<file path="src/rtl/msk_hpc3_pkg.sv">
// Shared definitions for the masked-AND stream sequencer.
//   D_DEFAULT    default number of shares
//   hpc3_rnd_w   fresh randomness bits consumed by one HPC3 AND
//   fifo_ptr_w   pointer width for a FIFO of a given depth
//   fifo_occ_w   occupancy width (holds 0..depth)
//   pair_idx     linear index of share pair (i,j), i<j, within d shares
package msk_hpc3_pkg;

  localparam int D_DEFAULT = 2;

  function automatic int hpc3_rnd_w(input int d);
    return d * (d - 1);
  endfunction

  function automatic int fifo_ptr_w(input int depth);
    return (depth <= 2) ? 1 : $clog2(depth);
  endfunction

  function automatic int fifo_occ_w(input int depth);
    return $clog2(depth + 1);
  endfunction

  function automatic int pair_idx(input int i, input int j, input int d);
    return i * d - (i * (i + 1)) / 2 + (j - i - 1);
  endfunction

endpackage

</file>
<file path="src/rtl/MSKand_hpc3.sv">
// HPC3 masked AND gadget, one register stage (latency 1).
//   clk_i    clock
//   ina_i    sharing of a (d shares)
//   inb_i    sharing of b (d shares)
//   rnd_i    fresh randomness, two bits per share pair: r at 2p, r' at 2p+1
//   out_c_o  sharing of a&b, valid one cycle after the inputs
// Every cross term a_i*b_j is refreshed by r_ij before it is registered, and
// the complementary term (~a_i & r_ij) ^ r'_ij is registered separately so
// the two only combine after the register. r and r' are shared by (i,j) and
// (j,i), so they cancel in the XOR of all output shares.
module MSKand_hpc3
  import msk_hpc3_pkg::*;
#(
  parameter int d = D_DEFAULT
) (
  input  logic                     clk_i,
  input  logic [d-1:0]             ina_i,
  input  logic [d-1:0]             inb_i,
  input  logic [hpc3_rnd_w(d)-1:0] rnd_i,
  output logic [d-1:0]             out_c_o
);

  logic [d-1:0]          z_d, z_q;
  logic [d-1:0][d-1:0]   u_d, u_q;
  logic [d-1:0][d-1:0]   v_d, v_q;

  always_comb begin
    z_d = '0;
    u_d = '0;
    v_d = '0;
    for (int i = 0; i < d; i++) begin
      z_d[i] = ina_i[i] & inb_i[i];
      for (int j = 0; j < d; j++) begin
        if (j != i) begin
          u_d[i][j] = ina_i[i] &
                      (inb_i[j] ^ rnd_i[2*pair_idx((i < j) ? i : j, (i < j) ? j : i, d)]);
          v_d[i][j] = (~ina_i[i] & rnd_i[2*pair_idx((i < j) ? i : j, (i < j) ? j : i, d)]) ^
                      rnd_i[2*pair_idx((i < j) ? i : j, (i < j) ? j : i, d) + 1];
        end
      end
    end
  end

  // No reset: the sequencer only consumes these registers when its own
  // stage-1 valid (which is reset) says they hold a live result.
  always_ff @(posedge clk_i) begin
    z_q <= z_d;
    u_q <= u_d;
    v_q <= v_d;
  end

  always_comb begin
    out_c_o = z_q;
    for (int i = 0; i < d; i++) begin
      for (int j = 0; j < d; j++) begin
        out_c_o[i] = out_c_o[i] ^ u_q[i][j] ^ v_q[i][j];
      end
    end
  end

endmodule

</file>
<file path="src/rtl/msk_shares_fifo.sv">
// Small circular FIFO holding {tag, shares} words verbatim.
//   clk_i/rst_i   clock, asynchronous active-high reset
//   push_i        write push_data_i at the tail (caller guarantees not full)
//   pop_i         drop the head entry (caller guarantees not empty)
//   head_o        current head entry, read straight from storage registers
//   occ_o         number of valid entries, 0..DEPTH
// Push and pop in the same cycle both take effect and leave occ_o unchanged.
module msk_shares_fifo
  import msk_hpc3_pkg::*;
#(
  parameter int W     = 8,
  parameter int DEPTH = 3,
  localparam int OCC_W = fifo_occ_w(DEPTH)
) (
  input  logic             clk_i,
  input  logic             rst_i,
  input  logic             push_i,
  input  logic [W-1:0]     push_data_i,
  input  logic             pop_i,
  output logic [W-1:0]     head_o,
  output logic [OCC_W-1:0] occ_o
);

  localparam int PTR_W = fifo_ptr_w(DEPTH);

  logic [W-1:0]     mem_q [DEPTH];
  logic [PTR_W-1:0] wr_ptr_q, rd_ptr_q;
  logic [OCC_W-1:0] occ_q;

  // Pointers wrap modulo DEPTH, which need not be a power of two.
  function automatic logic [PTR_W-1:0] ptr_next(input logic [PTR_W-1:0] p);
    return (p == PTR_W'(DEPTH - 1)) ? '0 : p + 1'b1;
  endfunction

  always_ff @(posedge clk_i or posedge rst_i) begin
    if (rst_i) begin
      for (int i = 0; i < DEPTH; i++) mem_q[i] <= '0;
      wr_ptr_q <= '0;
      rd_ptr_q <= '0;
      occ_q    <= '0;
    end else begin
      if (push_i) begin
        mem_q[wr_ptr_q] <= push_data_i;
        wr_ptr_q        <= ptr_next(wr_ptr_q);
      end
      if (pop_i) begin
        rd_ptr_q <= ptr_next(rd_ptr_q);
      end
      case ({push_i, pop_i})
        2'b10:   occ_q <= occ_q + 1'b1;
        2'b01:   occ_q <= occ_q - 1'b1;
        default: occ_q <= occ_q;
      endcase
    end
  end

  assign head_o = mem_q[rd_ptr_q];
  assign occ_o  = occ_q;

endmodule

</file>
<file path="src/rtl/msk_and_hpc3_seq.sv">
// Stream sequencer around one HPC3 masked AND.
//   clk, rst               clock, asynchronous active-high reset
//   in_valid/in_ready      operand pair handshake (in_a, in_b shares, in_tag)
//   rnd_valid/rnd_ready    randomness word handshake (rnd_data)
//   out_valid/out_ready    result handshake (out_data shares, out_tag)
//   ops_cnt                ANDs issued since reset, saturating
//   starve_cnt             cycles blocked only by missing randomness, saturating
// Handshakes: a transfer happens on a rising edge where valid and ready are
// both high; producers hold valid and payload stable until accepted. Operand
// and randomness words are always consumed together (in_ready == rnd_ready).
// Credit counts the result FIFO plus the op in the gadget stage, so an issued
// op always has a FIFO slot waiting and the gadget never stalls mid-flight.
module msk_and_hpc3_seq
  import msk_hpc3_pkg::*;
#(
  parameter int d     = D_DEFAULT,
  parameter int TAG_W = 4,
  parameter int DEPTH = 3,
  parameter int CNT_W = 16
) (
  input  logic                     clk,
  input  logic                     rst,
  input  logic                     in_valid,
  output logic                     in_ready,
  input  logic [d-1:0]             in_a,
  input  logic [d-1:0]             in_b,
  input  logic [TAG_W-1:0]         in_tag,
  input  logic                     rnd_valid,
  output logic                     rnd_ready,
  input  logic [hpc3_rnd_w(d)-1:0] rnd_data,
  output logic                     out_valid,
  input  logic                     out_ready,
  output logic [d-1:0]             out_data,
  output logic [TAG_W-1:0]         out_tag,
  output logic [CNT_W-1:0]         ops_cnt,
  output logic [CNT_W-1:0]         starve_cnt
);

  localparam int RND_W = hpc3_rnd_w(d);
  localparam int OCC_W = fifo_occ_w(DEPTH);
  localparam int FW    = TAG_W + d;

  logic             credit;
  logic             issue;
  logic [d-1:0]     gadget_a, gadget_b, gadget_c;
  logic [RND_W-1:0] gadget_r;
  logic             s1_valid_q;
  logic [TAG_W-1:0] s1_tag_q;
  logic [OCC_W-1:0] occ;
  logic [FW-1:0]    head;
  logic             pop;
  logic [CNT_W-1:0] ops_cnt_q, ops_cnt_d;
  logic [CNT_W-1:0] starve_cnt_q, starve_cnt_d;

  // Registered state only: out_ready has no combinational path to in_ready.
  assign credit = (int'(occ) + int'(s1_valid_q)) < DEPTH;
  assign issue  = in_valid & rnd_valid & credit & ~rst;

  assign in_ready  = issue;
  assign rnd_ready = issue;

  // Idle cycles present all-zero shares and randomness to the gadget, so a
  // randomness word is only ever seen by the gadget in the cycle it is consumed.
  assign gadget_a = in_a     & {d{issue}};
  assign gadget_b = in_b     & {d{issue}};
  assign gadget_r = rnd_data & {RND_W{issue}};

  MSKand_hpc3 #(.d(d)) u_and (
    .clk_i   (clk),
    .ina_i   (gadget_a),
    .inb_i   (gadget_b),
    .rnd_i   (gadget_r),
    .out_c_o (gadget_c)
  );

  always_comb begin
    ops_cnt_d = ops_cnt_q;
    if (issue && (ops_cnt_q != '1)) ops_cnt_d = ops_cnt_q + 1'b1;
    starve_cnt_d = starve_cnt_q;
    if (in_valid && credit && !rnd_valid && (starve_cnt_q != '1))
      starve_cnt_d = starve_cnt_q + 1'b1;
  end

  always_ff @(posedge clk or posedge rst) begin
    if (rst) begin
      s1_valid_q   <= 1'b0;
      s1_tag_q     <= '0;
      ops_cnt_q    <= '0;
      starve_cnt_q <= '0;
    end else begin
      s1_valid_q   <= issue;
      s1_tag_q     <= in_tag;
      ops_cnt_q    <= ops_cnt_d;
      starve_cnt_q <= starve_cnt_d;
    end
  end

  assign pop = out_valid & out_ready;

  msk_shares_fifo #(.W(FW), .DEPTH(DEPTH)) u_fifo (
    .clk_i       (clk),
    .rst_i       (rst),
    .push_i      (s1_valid_q),
    .push_data_i ({s1_tag_q, gadget_c}),
    .pop_i       (pop),
    .head_o      (head),
    .occ_o       (occ)
  );

  assign out_valid  = (occ != '0);
  assign out_data   = head[d-1:0];
  assign out_tag    = head[FW-1:d];
  assign ops_cnt    = ops_cnt_q;
  assign starve_cnt = starve_cnt_q;

endmodule

</file>
<file path="config.mk">
export PLATFORM = ihp-sg13g2
export DESIGN_NAME = msk_and_hpc3_seq
export DESIGN_NICKNAME = d
export VERILOG_FILES = /design/src/rtl/msk_hpc3_pkg.sv /design/src/rtl/MSKand_hpc3.sv /design/src/rtl/msk_shares_fifo.sv /design/src/rtl/msk_and_hpc3_seq.sv
export SDC_FILE = /design/constraint.sdc
export NUM_CORES = 1
export LEC_CHECK = 0
export ABC_AREA = 0
export BUFFER_PORTS_ARGS = -buffer_cell sg13g2_buf_2
export CORE_MARGIN = 30
export CORE_UTILIZATION = 40
export CTS_BUF_LIST = sg13g2_buf_8 sg13g2_buf_16
export DETAILED_ROUTE_END_ITERATION = 6
export SYNTH_ARGS = -nofsm -noshare
export SYNTH_HDL_FRONTEND = slang
export SYNTH_SLANG_ARGS = --single-unit
</file>
<file path="constraint.sdc">
create_clock -name clk -period 3 [get_ports clk]
set_input_delay 0.3 -clock clk [delete_from_list [all_inputs] [get_ports clk]]
set_output_delay 0.3 -clock clk [all_outputs]
set_load 0.1 [all_outputs]
</file>
# Yosys cells after proc, flatten, opt, wreduce, memory -nomap -nowiden

Cells that the tools add are included.

Add/sub/neg operators: 7
$mul: 0
Divide/modulo/power cells: 0
Magnitude comparators: 4
Equality and inequality tests: 6
Shift operators: 0
Multiplexer cells: 9
Bitwise gates (word level): 26
Reduce and logical (&&, ||, !) cells: 8

Operators by type and width:

| kind                                                | number |
|---|---|
| adder 16 x 1 -> 16 bit, second input constant       | 2 |
| inequality test 16 bit, second input constant       | 2 |
| bitwise mux 18 bit                                  | 1 |
| 2-to-1 mux 6 bit                                    | 3 |
| binary-select mux 6 bit (select 2 bit)              | 1 |
| demux 6 bit (select 2 bit)                          | 1 |
| bitwise AND 1 bit                                   | 10 |
| bitwise XOR 1 bit                                   | 8 |
| adder 2 x 1 -> 2 bit, second input constant         | 3 |
| bitwise AND 2 bit                                   | 3 |
| equality test 2 bit, second input constant          | 3 |
| >= comparator 3 bit, second input constant          | 2 |
| inverter 2 -> 3 bit                                 | 2 |
| logical AND 1 bit                                   | 5 |
| 2-to-1 mux 2 bit                                    | 2 |
| case mux 2 bit (2 select lines)                     | 1 |
| nonzero test 2 bit                                  | 2 |
| adder 2 x 1 -> 3 bit                                | 1 |
| < comparator 3 x 1 -> 1 bit, second input constant  | 1 |
| < comparator 3 x 2 -> 1 bit, second input constant  | 1 |
| inverter 1 bit                                      | 3 |
| equality test 2 x 1 -> 1 bit, second input constant | 1 |
| subtractor 2 x 1 -> 2 bit, second input constant    | 1 |
| zero test 1 bit                                     | 1 |

Register bits: 67
Latch bits: 0
RAM bits: 0
Bits in read-only memories: 0
Input bits: 15
Logic and storage cells: 75
Memories: 0

# Longest topological paths before layout

Gate-level depths: netlist of the first run.

Depth after elaboration: 8
Gate-level depth with buffers: 7
Gate-level depth less buffers: 5

# Hierarchy

Synthesis of the first run repeated with hierarchy kept, for this count alone.

Cell total of the unflattened synthesis: 295
Area, all modules: 5809.7 um^2

Modules (own cells, without submodules):

| module           | instances | cells an instance | area an instance (um^2) |
|---|---|---|---|
| msk_and_hpc3_seq | 1         | 183               | 3349.4 |
| msk_shares_fifo  | 1         | 91                | 1988.5 |
| MSKand_hpc3      | 1         | 21                | 471.7 |

# Worst setup path before layout of the first run

OpenSTA, ideal clock, no wires.

Path type: register to output
Start: register u_fifo.rd_ptr_q[0]
End: output port out_data[0]
Arrival: 1.274 ns
Setup slack: 1.426 ns
Cell stages (with the launch flop): 5
Buffers on the path: 2
Cell sequence: dfrbpq_1 -> buf_1 -> buf_1 -> a21oi_1 -> o21ai_1

Cells in the longest elaborated chain, start to end: 4

Ends and longest elaborated chain:

| item                                                | line                   | source |
|---|---|---|
| start, declared                                     | msk_shares_fifo.sv:27  | `logic [PTR_W-1:0] wr_ptr_q, rd_ptr_q;` |
| start signal, assigned                              | msk_shares_fifo.sv:47  | `rd_ptr_q <= ptr_next(rd_ptr_q);` |
| inverter 2 -> 3 bit (implied by the code)           | msk_shares_fifo.sv:57  | `assign head_o = mem_q[rd_ptr_q];` |
| binary-select mux 6 bit (select 2 bit)              | msk_shares_fifo.sv:57  |  |
| 2-to-1 mux 6 bit (implied by the code) (2 in a row) | msk_shares_fifo.sv:57  |  |
| end, declared                                       | msk_and_hpc3_seq.sv:33 | `output logic [d-1:0] out_data,` |

No other way between the ends. The select of a mux whose other input is x is not followed.

# Worst setup path in the final report of the first run

Start: register s1_valid_q
End: output port in_ready

Cells in the longest elaborated chain, start to end: 4

Ends and longest elaborated chain:

| item                           | line                   | source |
|---|---|---|
| start, declared                | msk_and_hpc3_seq.sv:47 | `logic s1_valid_q;` |
| start signal, assigned         | msk_and_hpc3_seq.sv:91 | `s1_valid_q <= issue;` |
| adder 2 x 1 -> 3 bit           | msk_and_hpc3_seq.sv:56 | `assign credit = (int'(occ) + int'(s1_valid_q)) < DEPTH;` |
| < comparator 3 x 2 -> 1 bit    | msk_and_hpc3_seq.sv:56 |  |
| bitwise AND 1 bit (2 in a row) | msk_and_hpc3_seq.sv:57 | `assign issue = in_valid & rnd_valid & credit & ~rst;` |
| end, declared                  | msk_and_hpc3_seq.sv:24 | `output logic in_ready,` |

No other way between the ends.

==> results of run 1 <==
==> state kept, by name (all words and copies together) (netlist names) <==
register,count
u_fifo.mem_q,18
ops_cnt,16
starve_cnt,16
s1_tag_q,4
u_and.u_q,2
u_and.v_q,2
u_and.z_q,2
u_fifo.occ_o,2
u_fifo.rd_ptr_q,2
u_fifo.wr_ptr_q,2
s1_valid_q,1
==> report_power, final <==
| part | switching (mW) | internal (mW) | total (mW) |
|---|---|---|---|
| clock | 0.321 | 0.809 | 1.13 |
| combinational | 0.599 | 0.208 | 0.807 |
| sequential | 0.0931 | 1.46 | 1.56 |
==> worst paths after layout <==
| check | cells past startpoint | to | start |
|---|---|---|---|
| min reg2reg | 1 | starve_cnt[9] | starve_cnt[9] |
| min | 1 | s1_tag_q[0] | in_tag[0] |
| max | 6 | in_ready | s1_valid_q |
| max reg2reg | 6 | starve_cnt[11] | s1_valid_q |
| min in group asynchronous | 2 | ops_cnt[1] | rst |
| max in group asynchronous | 5 | u_fifo.mem_q[4] | rst |
==> per-stage QoR <==
| step | cells | worst slack, ns |
|---|---|---|
| 2_1_floorplan | 293 | 1.42 |
| 3_3_place_gp | 353 | 1.37 |
| 3_5_place_dp | 353 | 1.34 |
| 4_1_cts | 383 | 1.16 |
| 5_1_grt | 383 | 1.04 |
| 6_report | 383 | 1.19 |
==> cell usage in the layout (no fill, tap or decap), types with 3 or more instances in the layout <==
| cell | n |
|---|---|
| dfrbpq_1 | 67 |
| nand2b_1 | 8 |
| nor2_1 | 10 |
| a21o_1 | 3 |
| o21ai_1 | 12 |
| xor2_1 | 5 |
| nor3_1 | 5 |
| xnor2_1 | 10 |
| nand3_1 | 10 |
| nand2_1 | 17 |
| nor4_1 | 6 |
| nand4_1 | 13 |
| and2_1 | 8 |
| mux2_1 | 29 |
| a21oi_1 | 23 |
| buf_2 | 55 |
| buf_16 | 16 |
| inv_1 | 22 |
| buf_1 | 17 |
| and4_1 | 6 |
| and3_1 | 11 |
| nor2b_1 | 17 |
| tiehi | 6 |
==> area by class of cell <==
cell class	instances	area [um^2]	share of cell area
inverter	10	56.2	0.00798
clock buffer	17	749	0.106
clock inverter	13	70.8	0.0100
multi-input combinational	198	2220	0.315
sequential	67	3280	0.466
tie	6	43.5	0.00618
timing repair buffer	72	622	0.0883
==> critical path, cell delays in order (launching register included) <==
cell	delay, ns
dfrbpq_1	0.24
o21ai_1	0.16
nand3_1	0.19
inv_2	0.07
buf_1	0.15
buf_1	0.17
buf_2	0.25
==> layer usage <==
metal	track usage	vias to the layer above	wire [um]
Metal3	0.0708	8	4440
Metal4	0	0	52
Metal5	0	-	0
Metal2	0.114	1033	5690
Metal1	-	1240	-
==> kinds of logic (layout without fill, tap and decap cells) <==
logic type                Yosys count  in the layout  share of synthesized area
muxes                              29             29                     0.0927
xor gates and xnor gates           15             15                     0.0383
other                               1              6                    0.00128
AOI/OAI and AO/OA                  39             39                     0.0645
buffers and inverters              22            112                     0.0294
DFF                                67             67                      0.578
and+or+nand+nor                   115            115                      0.196
==> out/results.tsv, run 1 <==
metric	value	unit
drc	0	
stdcell_area	0.00705	mm^2
min_period	1.81	ns
end_kind	output port	
syn_avg_cell_area	19.7	um^2
drt_iter0_markers	70	
yosysWarnings	1	
worst_slew_pin_slew	0.414	ns
grt_usage	0.0451	
power	3.49	mW
numClockSinks	67	
violations	max-fanout violations	
powerDensity	496	mW/mm^2
drv_fanout	1	
setup_tns	0	ns
netlist_instances	288	
wl_per_cell	26.6	um
place_hpwl	7770	um
clk_pin_slew	0.03	ns
period_share	0.604	
syn_to_final_growth	24.1	%
skew	0.00858	ns
leakage	475	nW
insertion_delay	0.29	ns
post_dp_cell_area	0.00623	mm^2
cp_max_fo	8	
setup-violations-final	0	
num_vias	2281	
clock.fmax	552	MHz
die_x	179	um
grt_pass1_vias	2435	
first_pass_iters	4	
vias_per_cell	5.96	
r2r_slack	1.61	ns
die_y	179	um
grt_pass1_wl	15900	um
cts_setup_buffers	0	
yosys_register_bits	67	
portBuffers	55	
globalplace.congestion	0.506	
num-fill-cells	770	
synthTopCellsByArea	dfrbpq_1 58%, mux2_1 9.3%, a21oi_1 3.7%	
pin_count	56	
antenna_found_initial	0	
synth_top_area_share	0.578	
worstSetupPathType	reg2out	
cts_made_buffers	17	
yosys.area.top_type	dfrbpq_1	
hold_buffers	0	
status	finished, violations left	
finalHoldViolations	0	
grt_max_degree	17	
yosys-top-cells-count	67 x dfrbpq_1, 29 x mux2_1, 23 x a21oi_1	
utilization	0.507	
wl	10200	um
layout-drive-gt1-share	0.193	
tapCellCount	0	
grt_overflow	0	
start_util	0.409	
timing.slew.headroom	0.835	
setup.worst_path.start_class	flop	
cts_resized	0	
worst_ir_drop_vdd	0.00583	V
syn_area	0.00568	mm^2
synthFlopType	dfrbpq_1	
fp.dieArea	0.0321	mm^2
num_rows	31	
ys_seq_area_frac	0.578	
required	2.70	ns
yosysUniqueCellTypes	29	
arrival	1.51	ns
rsz0062_at_grt	no	
htreeDepth	4	
synth_most_common_cell	dfrbpq_1	
nets	387	
antennaDiodeCount	0	
ant_nets	0	
maxCapViolCount	0	
hold_class	in2reg	
drv_slew	0	
cts_root_buf	buf_8	
fp.coreArea	0.0139	mm^2
clk_path_buf_depth	2	
hold_ws	0.0946	ns
cts_tree	built	
Power figures use the tool's default switching activity.
==> run 2: changes to the inputs <==
--- a/config.mk
+++ b/config.mk
@@ -5,7 +5,7 @@
 export SDC_FILE = /design/constraint.sdc
 export NUM_CORES = 1
 export LEC_CHECK = 0
-export ABC_AREA = 0
+export ABC_AREA = 1
 export BUFFER_PORTS_ARGS = -buffer_cell sg13g2_buf_2
 export CORE_MARGIN = 30
 export CORE_UTILIZATION = 40
==> constraint.sdc (replaced) <==
create_clock -name clk -period 1.85 [get_ports clk]
set_input_delay 0.185 -clock clk [delete_from_list [all_inputs] [get_ports clk]]
set_output_delay 0.185 -clock clk [all_outputs]
set_load 0.1 [all_outputs]
==> run 2 against run 1 <==
The flow still finishes with violations (max-fanout violations). Clock skew is 0.0026 ns lower. Synthesized cell count is 9.7% higher. Via count is 3.2% higher. Combinational power is 62% higher. Critical path type is now reg2reg. Largest cell class unchanged. Largest power group unchanged.
==> out/results.tsv, run 2 <==
metric	value	unit
die_y	178	um
synthFlopType	dfrbpq_1	
hold_class	in2reg	
vias_per_cell	5.55	
antennaDiodeCount	0	
violations	max-fanout violations	
tapCellCount	0	
place_hpwl	7590	um
cts_tree	built	
leakage	462	nW
grt_max_degree	17	
cp_max_fo	8	
maxCapViolCount	0	
wl_metal2	5810	um
fp.dieArea	0.0315	mm^2
powerDensity	810	mW/mm^2
yosys-top-cells-count	67 x dfrbpq_1, 58 x nand2_1, 36 x o21ai_1	
mostFrequentLayoutCells	67 x dfrbpq_1, 58 x nand2_1, 57 x buf_2	
cts_resized	0	
htreeDepth	4	
top_register	u_fifo.mem_q	
ant_nets	0	
yosysUniqueCellTypes	26	
clk_path_buf_depth	2	
internal_power	4.03	mW
worstSetupPathType	reg2reg	
num_rows	31	
timing.slew.headroom	0.869	
end_kind	flop	
power_frac_seq	0.450	
grt_usage	0.0458	
required	2.01	ns
antenna_found_initial	0	
p_sw_frac	0.293	
first_pass_iters	4	
synth_top_area_share	0.594	
syn_avg_cell_area	17.5	um^2
fin_cells	424	
multi_input_area	0.00199	mm^2
p_comb_frac	0.230	
clock.fmax	607	MHz
rsz0062_at_grt	no	
final_common_cell	dfrbpq_1	
syn_area	0.00552	mm^2
grt_pass1_vias	2401	
synthTopCellsByArea	dfrbpq_1 59%, nand2_1 7.6%, xnor2_1 6.6%	
wl_per_cell	23.6	um
worst_ir_drop_vdd	0.00884	V
cts_root_buf	buf_8	
cts_made_buffers	17	
drv_slew	0	
status	finished, violations left	
synth_most_common_cell	dfrbpq_1	
setup.worst_path.start_class	flop	
skew	0.00602	ns
num-fill-cells	784	
route.metal4.wl	180	um
fp.coreArea	0.0137	mm^2
period_share	0.891	
drt_iter0_markers	101	
seqCellArea	0.00328	mm^2
worst_slew_pin_slew	0.329	ns
yosys.area.top_type	dfrbpq_1	
ys_seq_area_frac	0.594	
largest_reg_flops	18	
netlist_instances	316	
clkPwrFrac	0.320	
arrival	1.81	ns
layout-drive-gt1-share	0.198	
globalplace.congestion	0.484	
syn_to_final_growth	27.4	%
grt_overflow	0	
insertion_delay	0.29	ns
finalHoldViolations	0	
p_sw	1.67	mW
drv_fanout	1	
utilization	0.513	
wl_metal3	4010	um
yosysWarnings	1	
setup-violations-final	0	
portBuffers	55	
clk_pin_slew	0.03	ns
numClockSinks	67	
pin_count	56	
min_period	1.65	ns
drc	0	
nets	428	
place_inst	386	
num_vias	2355	
die_x	178	um
setup_tns	0	ns
start_util	0.403	
yosys_register_bits	67	
wl	10000	um
grt_pass1_wl	15700	um
run 2: cell count changes after synthesis, moves of 13 or more:
cell / previous run / this run
a21oi_1: 23 / 5
inv_1: 9 / 31
mux2_1: 29 / 0
nand2_1: 17 / 58
nand3_1: 10 / 23
o21ai_1: 12 / 36
xnor2_1: 10 / 25
run 2: worst max-delay path, cell delays in order (launching register included):
cell	delay [ns]
dfrbpq_1	0.22
nand2_2	0.09
nor3_2	0.10
nand4_1	0.21
nor3_2	0.14
nand3_1	0.18
nor3_2	0.14
nand2b_2	0.09
nand2_2	0.09
buf_2	0.15
nand2_1	0.07
o21ai_1	0.04
run 2: cells by family (layout without fill, tap and decap cells):
kind of cell,Yosys count,after routing,synth area share
buf+inv,39,142,0.0443
simple gates,135,135,0.208
xor+xnor,30,30,0.0788
flops,67,67,0.594
other cells,1,6,0.00131
compound gates,44,44,0.0732
run 2: stage by stage:
stage	area [um^2]	power, mW	hold slack (ns)	setup WS (ns)
after floorplan	5560	3.61	0.217	0.0217
after global placement	6130	3.88	0.277	0.223
after detailed placement	6130	3.90	0.278	0.133
after CTS	7010	5.76	0.0505	0.118
after global routing	7040	5.92	0.0442	0.0425
final	7040	5.70	0.0625	0.201
run 2: repair_timing:
| action | 4_1_cts | 5_1_grt |
|---|---|---|
| endpoints found under the setup margin | 0 | 5 |
| hold buffers | 4 | 0 |
| endpoints found under the hold margin | 4 | 0 |
| setup buffers | 0 | 4 |
run 2: power by group through the flow:
stage / Sequential (mW) / Clock (mW) / Combinational (mW)
2_1_floorplan: 2.90 / 0 / 0.703
3_3_place_gp: 2.57 / 0 / 1.31
3_5_place_dp: 2.59 / 0 / 1.32
4_1_cts: 2.57 / 1.85 / 1.33
5_1_grt: 2.60 / 1.91 / 1.41
6_report: 2.57 / 1.82 / 1.31
run 2: cell type report:
class	instances	share of cell area
clock buffer	17	0.106
clock inverter	13	0.0101
inverter	32	0.0250
multi-input combinational	209	0.283
sequential	67	0.466
tie	6	0.00619
timing repair buffer	80	0.103
run 2: path summary, 6_finish.rpt:
kind                            slack [ns]                 end  depth (start not counted)        startpoint
worst max-delay path                  0.20          ops_cnt[1]                         11        ops_cnt[1]
worst min-delay path                  0.06        u_and.v_q[1]                          2       rnd_data[1]
worst max register to register        0.20          ops_cnt[1]                         11        ops_cnt[1]
worst min register to register        0.29    u_fifo.mem_q[13]                          2  u_fifo.mem_q[13]
max in group asynchronous             1.10          ops_cnt[3]                          4               rst
min in group asynchronous             0.28  u_fifo.rd_ptr_q[1]                          2               rst
run 2: layer usage:
layer / share of wire / global-route usage / vias to the layer above
Metal5: 0 / 0 / -
Metal4: 0.018 / 0 / 0
Metal3: 0.40 / 0.0654 / 28
Metal2: 0.58 / 0.124 / 1043
Metal1: - / - / 1284
